[src/rtl/rf_pkg.sv]
// Shared types and sizes for the register-file write-back path.
// Latency: n/a (types and constants only).
// Backpressure: n/a.
package rf_pkg;

    localparam int REG_AW   = 5;
    localparam int DATA_W   = 32;
    localparam int NUM_REGS = 32;

    // One queued register-file write
    typedef struct packed {
        logic              valid;
        logic [REG_AW-1:0] wr;
        logic [DATA_W-1:0] wd;
    } rf_entry_t;

endpackage

[src/rtl/rf_wb_fifo.sv]
// Generic DEPTH-entry FIFO of register writes with per-entry valid/dest vectors exposed.
// Latency: a push at edge N is visible at the head from cycle N+1; head data is combinational.
// Backpressure: push ignored while full, pop ignored while empty; caller derives ready from full.
//
// Ports: clk/rst_n (async active-low); push/push_wr/push_wd enqueue; pop dequeues the head;
// head_wr/head_wd raw head contents; count/full/empty occupancy; vld_vec/wr_vec per-slot
// valid and destination. With RF_WB_FORWARD_EN defined, ents (all slots) and rd_ptr are
// also exported for the forwarding lookup.
module rf_wb_fifo
    import rf_pkg::*;
#(
    parameter int DEPTH = 4,
    parameter int AW    = 2
) (
    input  logic                           clk,
    input  logic                           rst_n,
    input  logic                           push,
    input  logic [REG_AW-1:0]              push_wr,
    input  logic [DATA_W-1:0]              push_wd,
    input  logic                           pop,
    output logic [REG_AW-1:0]              head_wr,
    output logic [DATA_W-1:0]              head_wd,
    output logic [AW:0]                    count,
    output logic                           full,
    output logic                           empty,
    output logic [DEPTH-1:0]               vld_vec,
    output logic [DEPTH-1:0][REG_AW-1:0]   wr_vec
`ifdef RF_WB_FORWARD_EN
    ,
    output rf_entry_t [DEPTH-1:0]          ents,
    output logic [AW-1:0]                  rd_ptr
`endif
);

    rf_entry_t [DEPTH-1:0] slots;
    logic [AW-1:0]         wr_p;
    logic [AW-1:0]         rd_p;
    logic [AW:0]           cnt;
    logic                  do_push;
    logic                  do_pop;

    assign full    = (cnt == (AW+1)'(DEPTH));
    assign empty   = (cnt == '0);
    assign do_push = push && !full;
    assign do_pop  = pop && !empty;
    assign count   = cnt;
    assign head_wr = slots[rd_p].wr;
    assign head_wd = slots[rd_p].wd;

`ifdef RF_WB_FORWARD_EN
    assign ents   = slots;
    assign rd_ptr = rd_p;
`endif

    always_comb begin
        vld_vec = '0;
        wr_vec  = '0;
        for (int i = 0; i < DEPTH; i++) begin
            vld_vec[i] = slots[i].valid;
            wr_vec[i]  = slots[i].wr;
        end
    end

    // Pointers are AW bits wide, so they wrap modulo DEPTH naturally.
    // A pop and a push never address the same slot: a pop needs a non-empty
    // queue and a push needs a non-full one, so wr_p != rd_p whenever both fire.
    always_ff @(posedge clk or negedge rst_n) begin
        if (!rst_n) begin
            slots <= '0;
            wr_p  <= '0;
            rd_p  <= '0;
            cnt   <= '0;
        end else begin
            if (do_pop) begin
                slots[rd_p].valid <= 1'b0;
                rd_p              <= rd_p + AW'(1);
            end
            if (do_push) begin
                slots[wr_p] <= '{valid: 1'b1, wr: push_wr, wd: push_wd};
                wr_p        <= wr_p + AW'(1);
            end
            case ({do_push, do_pop})
                2'b10:   cnt <= cnt + (AW+1)'(1);
                2'b01:   cnt <= cnt - (AW+1)'(1);
                default: cnt <= cnt;
            endcase
        end
    end

endmodule

[src/rtl/rf_writeback_queue.sv]
// Write-back front end: arbitrates ALU/load results into a FIFO and retires one RF write per cycle.
// Latency: result accepted at edge N drives rf_* in cycle N+1 and is written at edge N+1.
// Backpressure: loads win; mem_ready = !full, alu_ready = !full && !mem_valid.
//
// Ports: clk, rst_n (async active-low); alu_valid/alu_ready/alu_wr/alu_wd and
// mem_valid/mem_ready/mem_wr/mem_wd producer handshakes; rf_wr/rf_wd/rf_we drive the
// register file write port; pend_mask is the in-flight destination scoreboard;
// count/full/empty report occupancy.
// Optional: define RF_WB_FORWARD_EN to add fwd_rr/fwd_hit/fwd_data, a combinational
// lookup returning the youngest queued data for a register.
module rf_writeback_queue
    import rf_pkg::*;
#(
    parameter int DEPTH = 4,
    parameter int AW    = 2
) (
    input  logic                clk,
    input  logic                rst_n,
    input  logic                alu_valid,
    output logic                alu_ready,
    input  logic [REG_AW-1:0]   alu_wr,
    input  logic [DATA_W-1:0]   alu_wd,
    input  logic                mem_valid,
    output logic                mem_ready,
    input  logic [REG_AW-1:0]   mem_wr,
    input  logic [DATA_W-1:0]   mem_wd,
    output logic [REG_AW-1:0]   rf_wr,
    output logic [DATA_W-1:0]   rf_wd,
    output logic                rf_we,
    output logic [NUM_REGS-1:0] pend_mask,
    output logic [AW:0]         count,
    output logic                full,
    output logic                empty
`ifdef RF_WB_FORWARD_EN
    ,
    input  logic [REG_AW-1:0]   fwd_rr,
    output logic                fwd_hit,
    output logic [DATA_W-1:0]   fwd_data
`endif
);

    logic                         mem_acc;
    logic                         alu_acc;
    logic [REG_AW-1:0]            sel_wr;
    logic [DATA_W-1:0]            sel_wd;
    logic                         fifo_push;
    logic                         fifo_pop;
    logic [REG_AW-1:0]            head_wr;
    logic [DATA_W-1:0]            head_wd;
    logic [DEPTH-1:0]             vld_vec;
    logic [DEPTH-1:0][REG_AW-1:0] wr_vec;

`ifdef RF_WB_FORWARD_EN
    rf_entry_t [DEPTH-1:0]        ents;
    logic [AW-1:0]                rd_ptr;
    logic [AW-1:0]                fwd_idx;
`endif

    assign mem_ready = !full;
    assign alu_ready = !full && !mem_valid;
    assign mem_acc   = mem_valid && mem_ready;
    assign alu_acc   = alu_valid && alu_ready;
    assign sel_wr    = mem_acc ? mem_wr : alu_wr;
    assign sel_wd    = mem_acc ? mem_wd : alu_wd;

    // Writes to $0 complete the handshake but are dropped here.
    assign fifo_push = (mem_acc || alu_acc) && (sel_wr != '0);

    // The register file never stalls, so the head retires every non-empty cycle.
    assign fifo_pop  = !empty;

    assign rf_we = !empty;
    assign rf_wr = empty ? '0 : head_wr;
    assign rf_wd = empty ? '0 : head_wd;

    rf_wb_fifo #(
        .DEPTH (DEPTH),
        .AW    (AW)
    ) u_fifo (
        .clk     (clk),
        .rst_n   (rst_n),
        .push    (fifo_push),
        .push_wr (sel_wr),
        .push_wd (sel_wd),
        .pop     (fifo_pop),
        .head_wr (head_wr),
        .head_wd (head_wd),
        .count   (count),
        .full    (full),
        .empty   (empty),
        .vld_vec (vld_vec),
        .wr_vec  (wr_vec)
`ifdef RF_WB_FORWARD_EN
        ,
        .ents    (ents),
        .rd_ptr  (rd_ptr)
`endif
    );

    // Scoreboard: includes the head while it is being presented.
    always_comb begin
        pend_mask = '0;
        for (int i = 0; i < DEPTH; i++) begin
            if (vld_vec[i]) begin
                pend_mask[wr_vec[i]] = 1'b1;
            end
        end
    end

`ifdef RF_WB_FORWARD_EN
    // Walk oldest to youngest so the last match (the youngest) wins.
    always_comb begin
        fwd_hit  = 1'b0;
        fwd_data = '0;
        fwd_idx  = '0;
        if (fwd_rr != '0) begin
            for (int i = 0; i < DEPTH; i++) begin
                fwd_idx = rd_ptr + AW'(i);
                if (ents[fwd_idx].valid && (ents[fwd_idx].wr == fwd_rr)) begin
                    fwd_hit  = 1'b1;
                    fwd_data = ents[fwd_idx].wd;
                end
            end
        end
    end
`endif

endmodule
[config.mk]
export PLATFORM = asap7
export DESIGN_NAME = rf_writeback_queue
export DESIGN_NICKNAME = d
export VERILOG_FILES = /design/src/rtl/rf_pkg.sv /design/src/rtl/rf_wb_fifo.sv /design/src/rtl/rf_writeback_queue.sv
export SDC_FILE = /design/constraint.sdc
export NUM_CORES = 1
export LEC_CHECK = 0
export BUFFER_PORTS_ARGS = -buffer_cell BUFx3_ASAP7_75t_R
export CORE_ASPECT_RATIO = 0.8
export CORE_MARGIN = 1
export CORE_UTILIZATION = 52
export CORNER = TC
export CTS_CLUSTER_SIZE = 20
export DETAILED_ROUTE_END_ITERATION = 8
export PLACE_DENSITY = 0.74
export SLEW_MARGIN = 20
export SYNTH_ARGS = -nofsm -noshare
export SYNTH_HDL_FRONTEND = slang
export SYNTH_SLANG_ARGS = --single-unit
[constraint.sdc]
# times in ps, capacitances in fF
create_clock -name clk -period 860 [get_ports clk]
set_input_delay 172 -clock clk [delete_from_list [all_inputs] [get_ports clk]]
set_output_delay 172 -clock clk [all_outputs]
set_load 1 [all_outputs]
Yosys cells after proc, flatten, opt, wreduce, memory -nomap -nowiden --
Index checks and enable logic that the tools add are counted.
Operators by class: add/sub/neg operators 4, $lt $le $gt $ge 12, equal/unequal tests 3, multiplexer cells 27, bitwise operators 3, reduce and logical (&&, ||, !) cells 18
Operators by type and width (count):
- $bwmux W152 | 2
- $mux W152 | 2
- $mux W32 | 6
- $demux W38 S2 | 2
- $or A32 B32 Y32 | 3
- $bmux W38 S2 | 1
- $mux W38 | 2
- $mux W37 | 1
- $lt A5 B6 Y1 const B | 4
- $demux W1 S5 | 4
- $ge A5 B1 Y1 const B | 4
- $logic_and A1 B1 Y1 | 11
- $mux W5 | 2
- $lt A2 B3 Y1 const B | 2
- $pmux W3 S2 | 1
- $reduce_bool A5 Y1 | 1
- $add A2 B1 Y2 const B | 2
- $ge A2 B1 Y1 const B | 2
- $mux W1 | 4
- $add A3 B1 Y3 const B | 1
- $eq A3 B3 Y1 const B | 1
- $logic_not A1 Y1 | 3
- $logic_not A3 Y1 | 1
- $sub A3 B1 Y3 const B | 1
- 4 further kinds | 4
Storage, ports and cells: bits in registers 159, input bits 78, output and inout bits 77, logic and storage cells 82

Longest topological paths before layout --
Gate-level depths: netlist (run 1).
word-level depth 11, depth in mapped cells 11, mapped depth without buffers 6

By module --
A second synthesis (run 1) with hierarchy kept.
Unflattened totals: cell total of the unflattened synthesis 1163, area, all modules 150.334 um^2
By module, submodules not included:
- rf_wb_fifo | instances 1, cells an instance 838, area each 120.343 um^2, sequential area each 60.274 um^2
- rf_writeback_queue | instances 1, cells an instance 325, area each 29.991 um^2, sequential area each 0.000 um^2

Least setup slack after synthesis (run 1) --
OpenSTA, ideal clock, no wires.
kind in2reg, from in mem_valid, to reg u_fifo.slots[60] in the netlist's numbering, data arrival time 407.3 ps, required time 834.0 ps, slack 426.7 ps, cell stages on the path 8, buffers on the path 3, cell sequence BUFx2 -> NOR2x1 -> AO21x1 -> OR3x1 -> BUFx2 -> BUFx2 -> OA21x2 -> AOI22x1
On the way: word-level cells in the longest chain between the ends 7
RTL lines:
- start: declaration | line rf_writeback_queue.sv:23 | input logic mem_valid,
- branches (longest 6 deep; another with $mux W5)
- $mux W152 (*) | line rf_wb_fifo.sv:78 | if (do_push) begin
- end signal: indexed assignment | line rf_wb_fifo.sv:79 | slots[wr_p] <= '{valid: 1'b1, wr: push_wr, wd: push_wd};
- end: declaration | line rf_wb_fifo.sv:35 | rf_entry_t [DEPTH-1:0] slots;
Mark *: on every way between the ends. A chain may end at the register's enable or synchronous reset.

Worst setup path in the final report (run 1) --
from reg u_fifo.cnt[2], in the netlist u_fifo.count[2], to out rf_wd[23]
On the way: word-level cells in the longest chain between the ends 2
RTL lines:
- start: declaration | line rf_wb_fifo.sv:38 | logic [AW:0] cnt;
- start signal: assignment | line rf_wb_fifo.sv:83 | 2'b10: cnt <= cnt + (AW+1)'(1);
- start signal: assignment | line rf_wb_fifo.sv:84 | 2'b01: cnt <= cnt - (AW+1)'(1);
- start signal: assignment | line rf_wb_fifo.sv:85 | default: cnt <= cnt;
- $logic_not A3 Y1 | line rf_wb_fifo.sv:43 | assign empty = (cnt == '0);
- $mux W32 | line rf_writeback_queue.sv:74 | assign rf_wd = empty ? '0 : head_wd;
- end: declaration | line rf_writeback_queue.sv:28 | output logic [DATA_W-1:0] rf_wd,
Every way passes these cells.

==> results.cfg, run 1 <==
[status]
outcome = finished, final reports clean

[power_and_ir_drop]
switching_share_pct = 38.42
netSwitchingPower_uw = 591.7
intPower_uw = 948.3
combPwrFrac_pct = 57.4
power_density_nw_per_um2 = 7958
ir_drop_mv = 2.433
pwr-share-seq_pct = 29.3
power.leakage_uw = 0.1456
p_clk_share_pct = 13.3

[sta]
fin_crit_sh_pct = 75.56
setup_viol = 0
finalSetupTns_ps = 0
final.setup.worst_slack_ps = 210.2
worst_pin_slew_ps = 314.1
skew_ps = 5.507
finalHoldViolCount = 0
period_minus_slack_ps = 649.8
final_max_slew_viol_count = 0
max_freq_ghz = 1.539
rsz0062_at_grt = no
max_slew_margin_pct = 1.857

[logic_synthesis]
synth_common_cells = DFFASRHQNx1 (159), NOR2x1 (155), AOI22x1 (150)
ys_warn_count = 1
async_flop_share_pct = 100.0
avgSynthCellArea_sq_um = 0.1370
synth_compound_area_share_pct = 35.94
ys_seq_area_share_pct = 35.12
synth-simple-area-share_pct = 19.25
synth_cell_types = 34
post-synth-top-count-cell = DFFASRHQNx1
syn_area_sq_um = 171.6
synthXorXnorAreaFrac_pct = 0.1869
synthCells = 1253
ys.flop_type = DFFASRHQNx1
synth_fa_ha_area_share_pct = 0
synth_comb_area_leader = compound AO/OA/AOI/OAI gates
synth-seq-cells = 159
synth_area_leaders = DFFASRHQNx1 (35%), AOI22x1 (13%), NOR2x1 (7.9%)
synth_top_area_cell = DFFASRHQNx1
synth_top_area_share_pct = 35.12

[floorplan]
start_util_pct = 53.21
ios = 155
die_h_um = 18.25
design.die.area_sq_um = 407.2
fp.dieW_um = 22.31
coreArea_sq_um = 322.6
fp-row-count = 59

[clock_tree]
cts.reportedPaths.clkPinSlew_ps = 19
cts_setup_buffers = 0
cts_buffers = 17
ctsHoldBuffers = 0
clockBufferDepth = 2
clock_latency_ps = 87
cts_max_level = 4
cts_root_buffer = BUFx4
cts.sinks = 159
ctsResizeCount = 0
tritoncts = built

[route]
vias = 13600
drt-pass1-iter-count = 4
wirelength_um = 4313
drc = 0
detail_route.wl_per_cell_um = 2.661
ant_nets = 0
drt_iter0_drc = 332
viasPerCell = 8.392

[worst_setup_path]
path_max_fanout = 36
crit_path_start_kind = flop
crit_type = reg2out
critPathCaptureType = primary output
arrival_ps = 478
cp_data_required_time_ps = 688

[grt]
overflow = 0
grt_pass1_wl_um = 6596
grt_max_degree = 104
grt_pass1_vias = 12020
grt.total_usage_pct = 12.53

[layout]
final_cells = 1621
layout.nets = 1568
area_growth_pct = 12.76
final_util_pct = 60.00
n_antenna_cell = 0
drive_gt1_share_pct = 35.66

[worst_hold_path]
hold_path.class = reg2reg

[placed_design]
dp_hpwl_um = 2677
gp_congestion = 0.5802
numPortBuffers = 154
dp_cells = 1581
dp_worst_setup_slack_ps = 212.3

[job]
maxCapViolCount = 0
-- logic make-up (layout without fill, tap and decap cells) --
kind of cell	Yosys count	after routing
other	1	159
and+or+nand+nor	375	375
DFF	159	159
buffers and inverters	221	313
xor gates and xnor gates	2	2
AOI/OAI and AO/OA	495	495
-- worst paths after layout --
| kind | start | to | slack, ps | cells after the start |
|---|---|---|---|---|
| worst max-delay path | u_fifo.count[2] | rf_wd[23] | 210 | 6 |
| worst min-delay path | u_fifo.vld_vec[2] | u_fifo.vld_vec[2] | 58 | 1 |
| worst max register to register | u_fifo.count[2] | u_fifo.slots[120] | 282 | 7 |
| worst min register to register | u_fifo.vld_vec[2] | u_fifo.vld_vec[2] | 58 | 1 |
| max in group asynchronous | rst_n | u_fifo.slots[104] | 590 | 2 |
| min in group asynchronous | rst_n | u_fifo.slots[84] | 99 | 1 |
-- routing by layer --
metal  track usage [%]  wire, um  share of wire (%)  vias to the layer above
M7                   0         0                  0                        -
M6                   0         0                  0                        0
M5               2.778       120                2.8                        2
M4               3.160       616                 14                      139
M3               24.69      2070                 48                     1204
M2               30.83      1504                 35                     7458
M1                   -         -                  -                     4800
-- state kept, by name, indices dropped and copies added, names as in the netlist --
name	cells
u_fifo.wr_vec	20
u_fifo.slots	128
u_fifo.rd_p	2
u_fifo.count	3
u_fifo.wr_p	2
u_fifo.vld_vec	4
-- through the flow --
step                hold slack (ps)  area, sq um  total power [uW]
global placement              58.03        185.6              1310
floorplan                     55.67        178.5              1136
detailed placement            58.27        185.9              1323
finish                        58.23        193.5              1540
CTS                           58.25        191.3              1526
global route                  60.89        193.5              1592
-- worst max-delay path, cell delays in order, from the launching register on --
cell and delay, ps:
DFFASRHQNx1 55, BUFx3 52, AND3x1 65, INVx1 78, BUFx3 69, OA21x2 33, BUFx3 19
-- power groups by stage --
stage | Combinational [uW] | Sequential, uW | Clock (uW)
detailed placement | 867 | 455 | 0
floorplan | 696 | 441 | 0
CTS | 871 | 450 | 205
global placement | 851 | 460 | 0
global route | 923 | 457 | 212
finish | 884 | 451 | 205
-- layout make-up --
class | count | area (sq um)
multi-input combinational | 872 | 95.09
timing repair buffer | 182 | 18.01
clock inverter | 5 | 0.5103
clock buffer | 27 | 4.870
fill | 1763 | 129.0
sequential | 159 | 60.27
tap | 118 | 3.441
tie | 159 | 6.955
inverter | 99 | 4.389
-- cell usage in the layout, fill, tap and decap left out, drive strengths merged --
cell type  instances
TIEHI            159
AO22              36
OAI21              2
XNOR2              1
AOI22            150
NAND2             78
OR2                3
OR3                2
AO21              39
XOR2               1
NOR2             155
DFFASRHQN        159
OR4                1
AO221             35
AO211              2
AND2              81
AND3              51
OA21             111
BUF              209
AOI21              2
OA211            112
AO31               4
AND4               1
INV              104
OAI22              2
OR5                3
Power figures use the tool's default switching activity.
==> run 2: changes to the inputs <==
==> constraint.sdc (replaced) <==
# times in ps, capacitances in fF
create_clock -name clk -period 610 [get_ports clk]
set_input_delay 122 -clock clk [delete_from_list [all_inputs] [get_ports clk]]
set_output_delay 122 -clock clk [all_outputs]
set_load 1 [all_outputs]
==> run 2 against run 1 <==
  * Critical endpoint is now rf_wr[2]
  * Global-route usage is 0.12 points higher
  * Routed wire length grew 1.3%
  * Worst setup slack worse by 150 ps
==> results.cfg, run 2 (same netlist as run 1, synthesis figures left out) <==
[status]
outcome = finished, final reports clean

[sta]
setup_viol = 0
finalSetupTns_ps = 0
final_max_slew_viol_count = 0
max_freq_ghz = 1.827
worst_pin_slew_ps = 198.8
finalHoldViolCount = 0
max_slew_margin_pct = 37.89
skew_ps = 7.366
rsz0062_at_grt = no
fin_crit_sh_pct = 89.71
period_minus_slack_ps = 547.3

[worst_setup_path]
path_max_fanout = 80
path_cells = BUFx10 > BUFx24 > NAND2x1 > OA211x2 > OA21x2 > BUFx3
crit_type = reg2out
cp_data_required_time_ps = 488
arrival_ps = 425
crit_path_start_kind = flop
critPathSlowestCell = BUFx24
slowest_delay_ps = 64
critPathCaptureType = primary output

[layout]
n_antenna_cell = 0
final_util_pct = 59.78
largest_register_ff_count = 128
mostFrequentLayoutCell = BUFx3
final_cells = 1620
area_growth_pct = 12.35
design_area_sq_um = 192.8
layout.nets = 1567
fillers = 1711
regMostFlops = u_fifo.slots
layout_common_cells = BUFx3 (168), DFFASRHQNx1 (159), TIEHIx1 (159)
drive_gt1_share_pct = 35.62

[clock_tree]
cts_root_buffer = BUFx4
clockBufferDepth = 2
cts_buffers = 17
ctsResizeCount = 0
clock_latency_ps = 88
cts_setup_buffers = 0
tritoncts = built
cts_max_level = 4
cts.reportedPaths.clkPinSlew_ps = 17
cts.sinks = 159
ctsHoldBuffers = 0

[floorplan]
design.die.area_sq_um = 407.2
coreArea_sq_um = 322.6
fp.dieW_um = 22.31
fp-row-count = 59
die_h_um = 18.25
ios = 155
start_util_pct = 53.21

[route]
m4_length_um = 633
detail_route.wl_per_cell_um = 2.697
viasPerCell = 8.436
ant_nets = 0
wl_m2_um = 1515
drt-pass1-iter-count = 6
wirelength_um = 4369
vias = 13670
drc = 0
wl_m3_um = 2129
drt_iter0_drc = 433

[placed_design]
gp_congestion = 0.5958
placed_area_sq_um = 186.7
dp_cells = 1585
dp_hpwl_um = 2720
numPortBuffers = 154

[grt]
grt_pass1_vias = 12100
grt_max_degree = 153
grt_pass1_wl_um = 6642
grt.total_usage_pct = 12.66
overflow = 0

[power_and_ir_drop]
p_total_uw = 2140
power_density_nw_per_um2 = 11100
ir_drop_mv = 3.753
power.leakage_uw = 0.1437

[worst_hold_path]
hold_path.class = in2async

[job]
maxCapViolCount = 0
-- run 2: cell count changes in the layout (fill, tap and decap cells not counted) --
cell	delta
INVx3	+5
BUFx12f	-4
BUFx24	+4
BUFx3	+4
BUFx8	-4
BUFx16f	-3
BUFx6f	-3
BUFx2	-2
INVx4	+2
BUFx10	+1
BUFx12	-1
INVx5	+1
INVx6	-1
-- run 2: area by class of cell --
class	count	area [sq um]	share of cell area, %
multi-input cells	872	95.09	49.31
flip-flops and latches	159	60.27	31.26
repair buffers	181	17.83	9.247
tie cells	159	6.955	3.607
inverters	99	4.389	2.276
clock buffers	20	3.820	1.981
well taps	118	3.441	1.784
clock inverters	12	1.035	0.5368
-- run 2: path summary, 6_finish.rpt --
| kind | from | end | slack [ps] | depth (start not counted) |
|---|---|---|---|---|
| worst max-delay path | u_fifo.rd_p[0] | rf_wr[2] | 63 | 6 |
| worst min-delay path | rst_n | u_fifo.slots[86] | 35 | 1 |
| worst max register to register | u_fifo.count[1] | u_fifo.slots[88] | 118 | 6 |
| worst min register to register | u_fifo.vld_vec[2] | u_fifo.vld_vec[2] | 61 | 1 |
| max in group asynchronous | rst_n | u_fifo.slots[66] | 449 | 3 |
| min in group clk | u_fifo.vld_vec[2] | u_fifo.vld_vec[2] | 61 | 1 |
-- run 2: metal layers --
| metal | GRT usage (%) | vias to the layer above | share of wire [%] |
|---|---|---|---|
| M7 | 0 | - | 0 |
| M6 | 0 | 0 | 0 |
| M5 | 2.258 | 0 | 2.1 |
| M4 | 3.613 | 124 | 14 |
| M3 | 25.32 | 1283 | 49 |
| M2 | 30.75 | 7461 | 35 |
| M1 | - | 4798 | - |
-- run 2: worst max-delay path, delay by kind of cell, from the launching register on --
family                 cells  cell delay, ps
AOI/OAI and AO/OA          2              54
and+or+nand+nor            1              32
buffers and inverters      3             119
DFF                        1              61
-- run 2: metrics by stage --
stage	hold slack, ps	setup slack [ps]
final	34.93	62.74
after global routing	28.64	78.71
after CTS	59.53	88.01
after detailed placement	59.98	110.0
after global placement	58.76	111.4
after floorplan	55.67	226.7
-- run 2: where the power goes --
group	internal (uW)	switching [uW]	total, uW
clock	138	129	266
combinational	639	599	1240
sequential	523	112	635
total	1300	840	2140
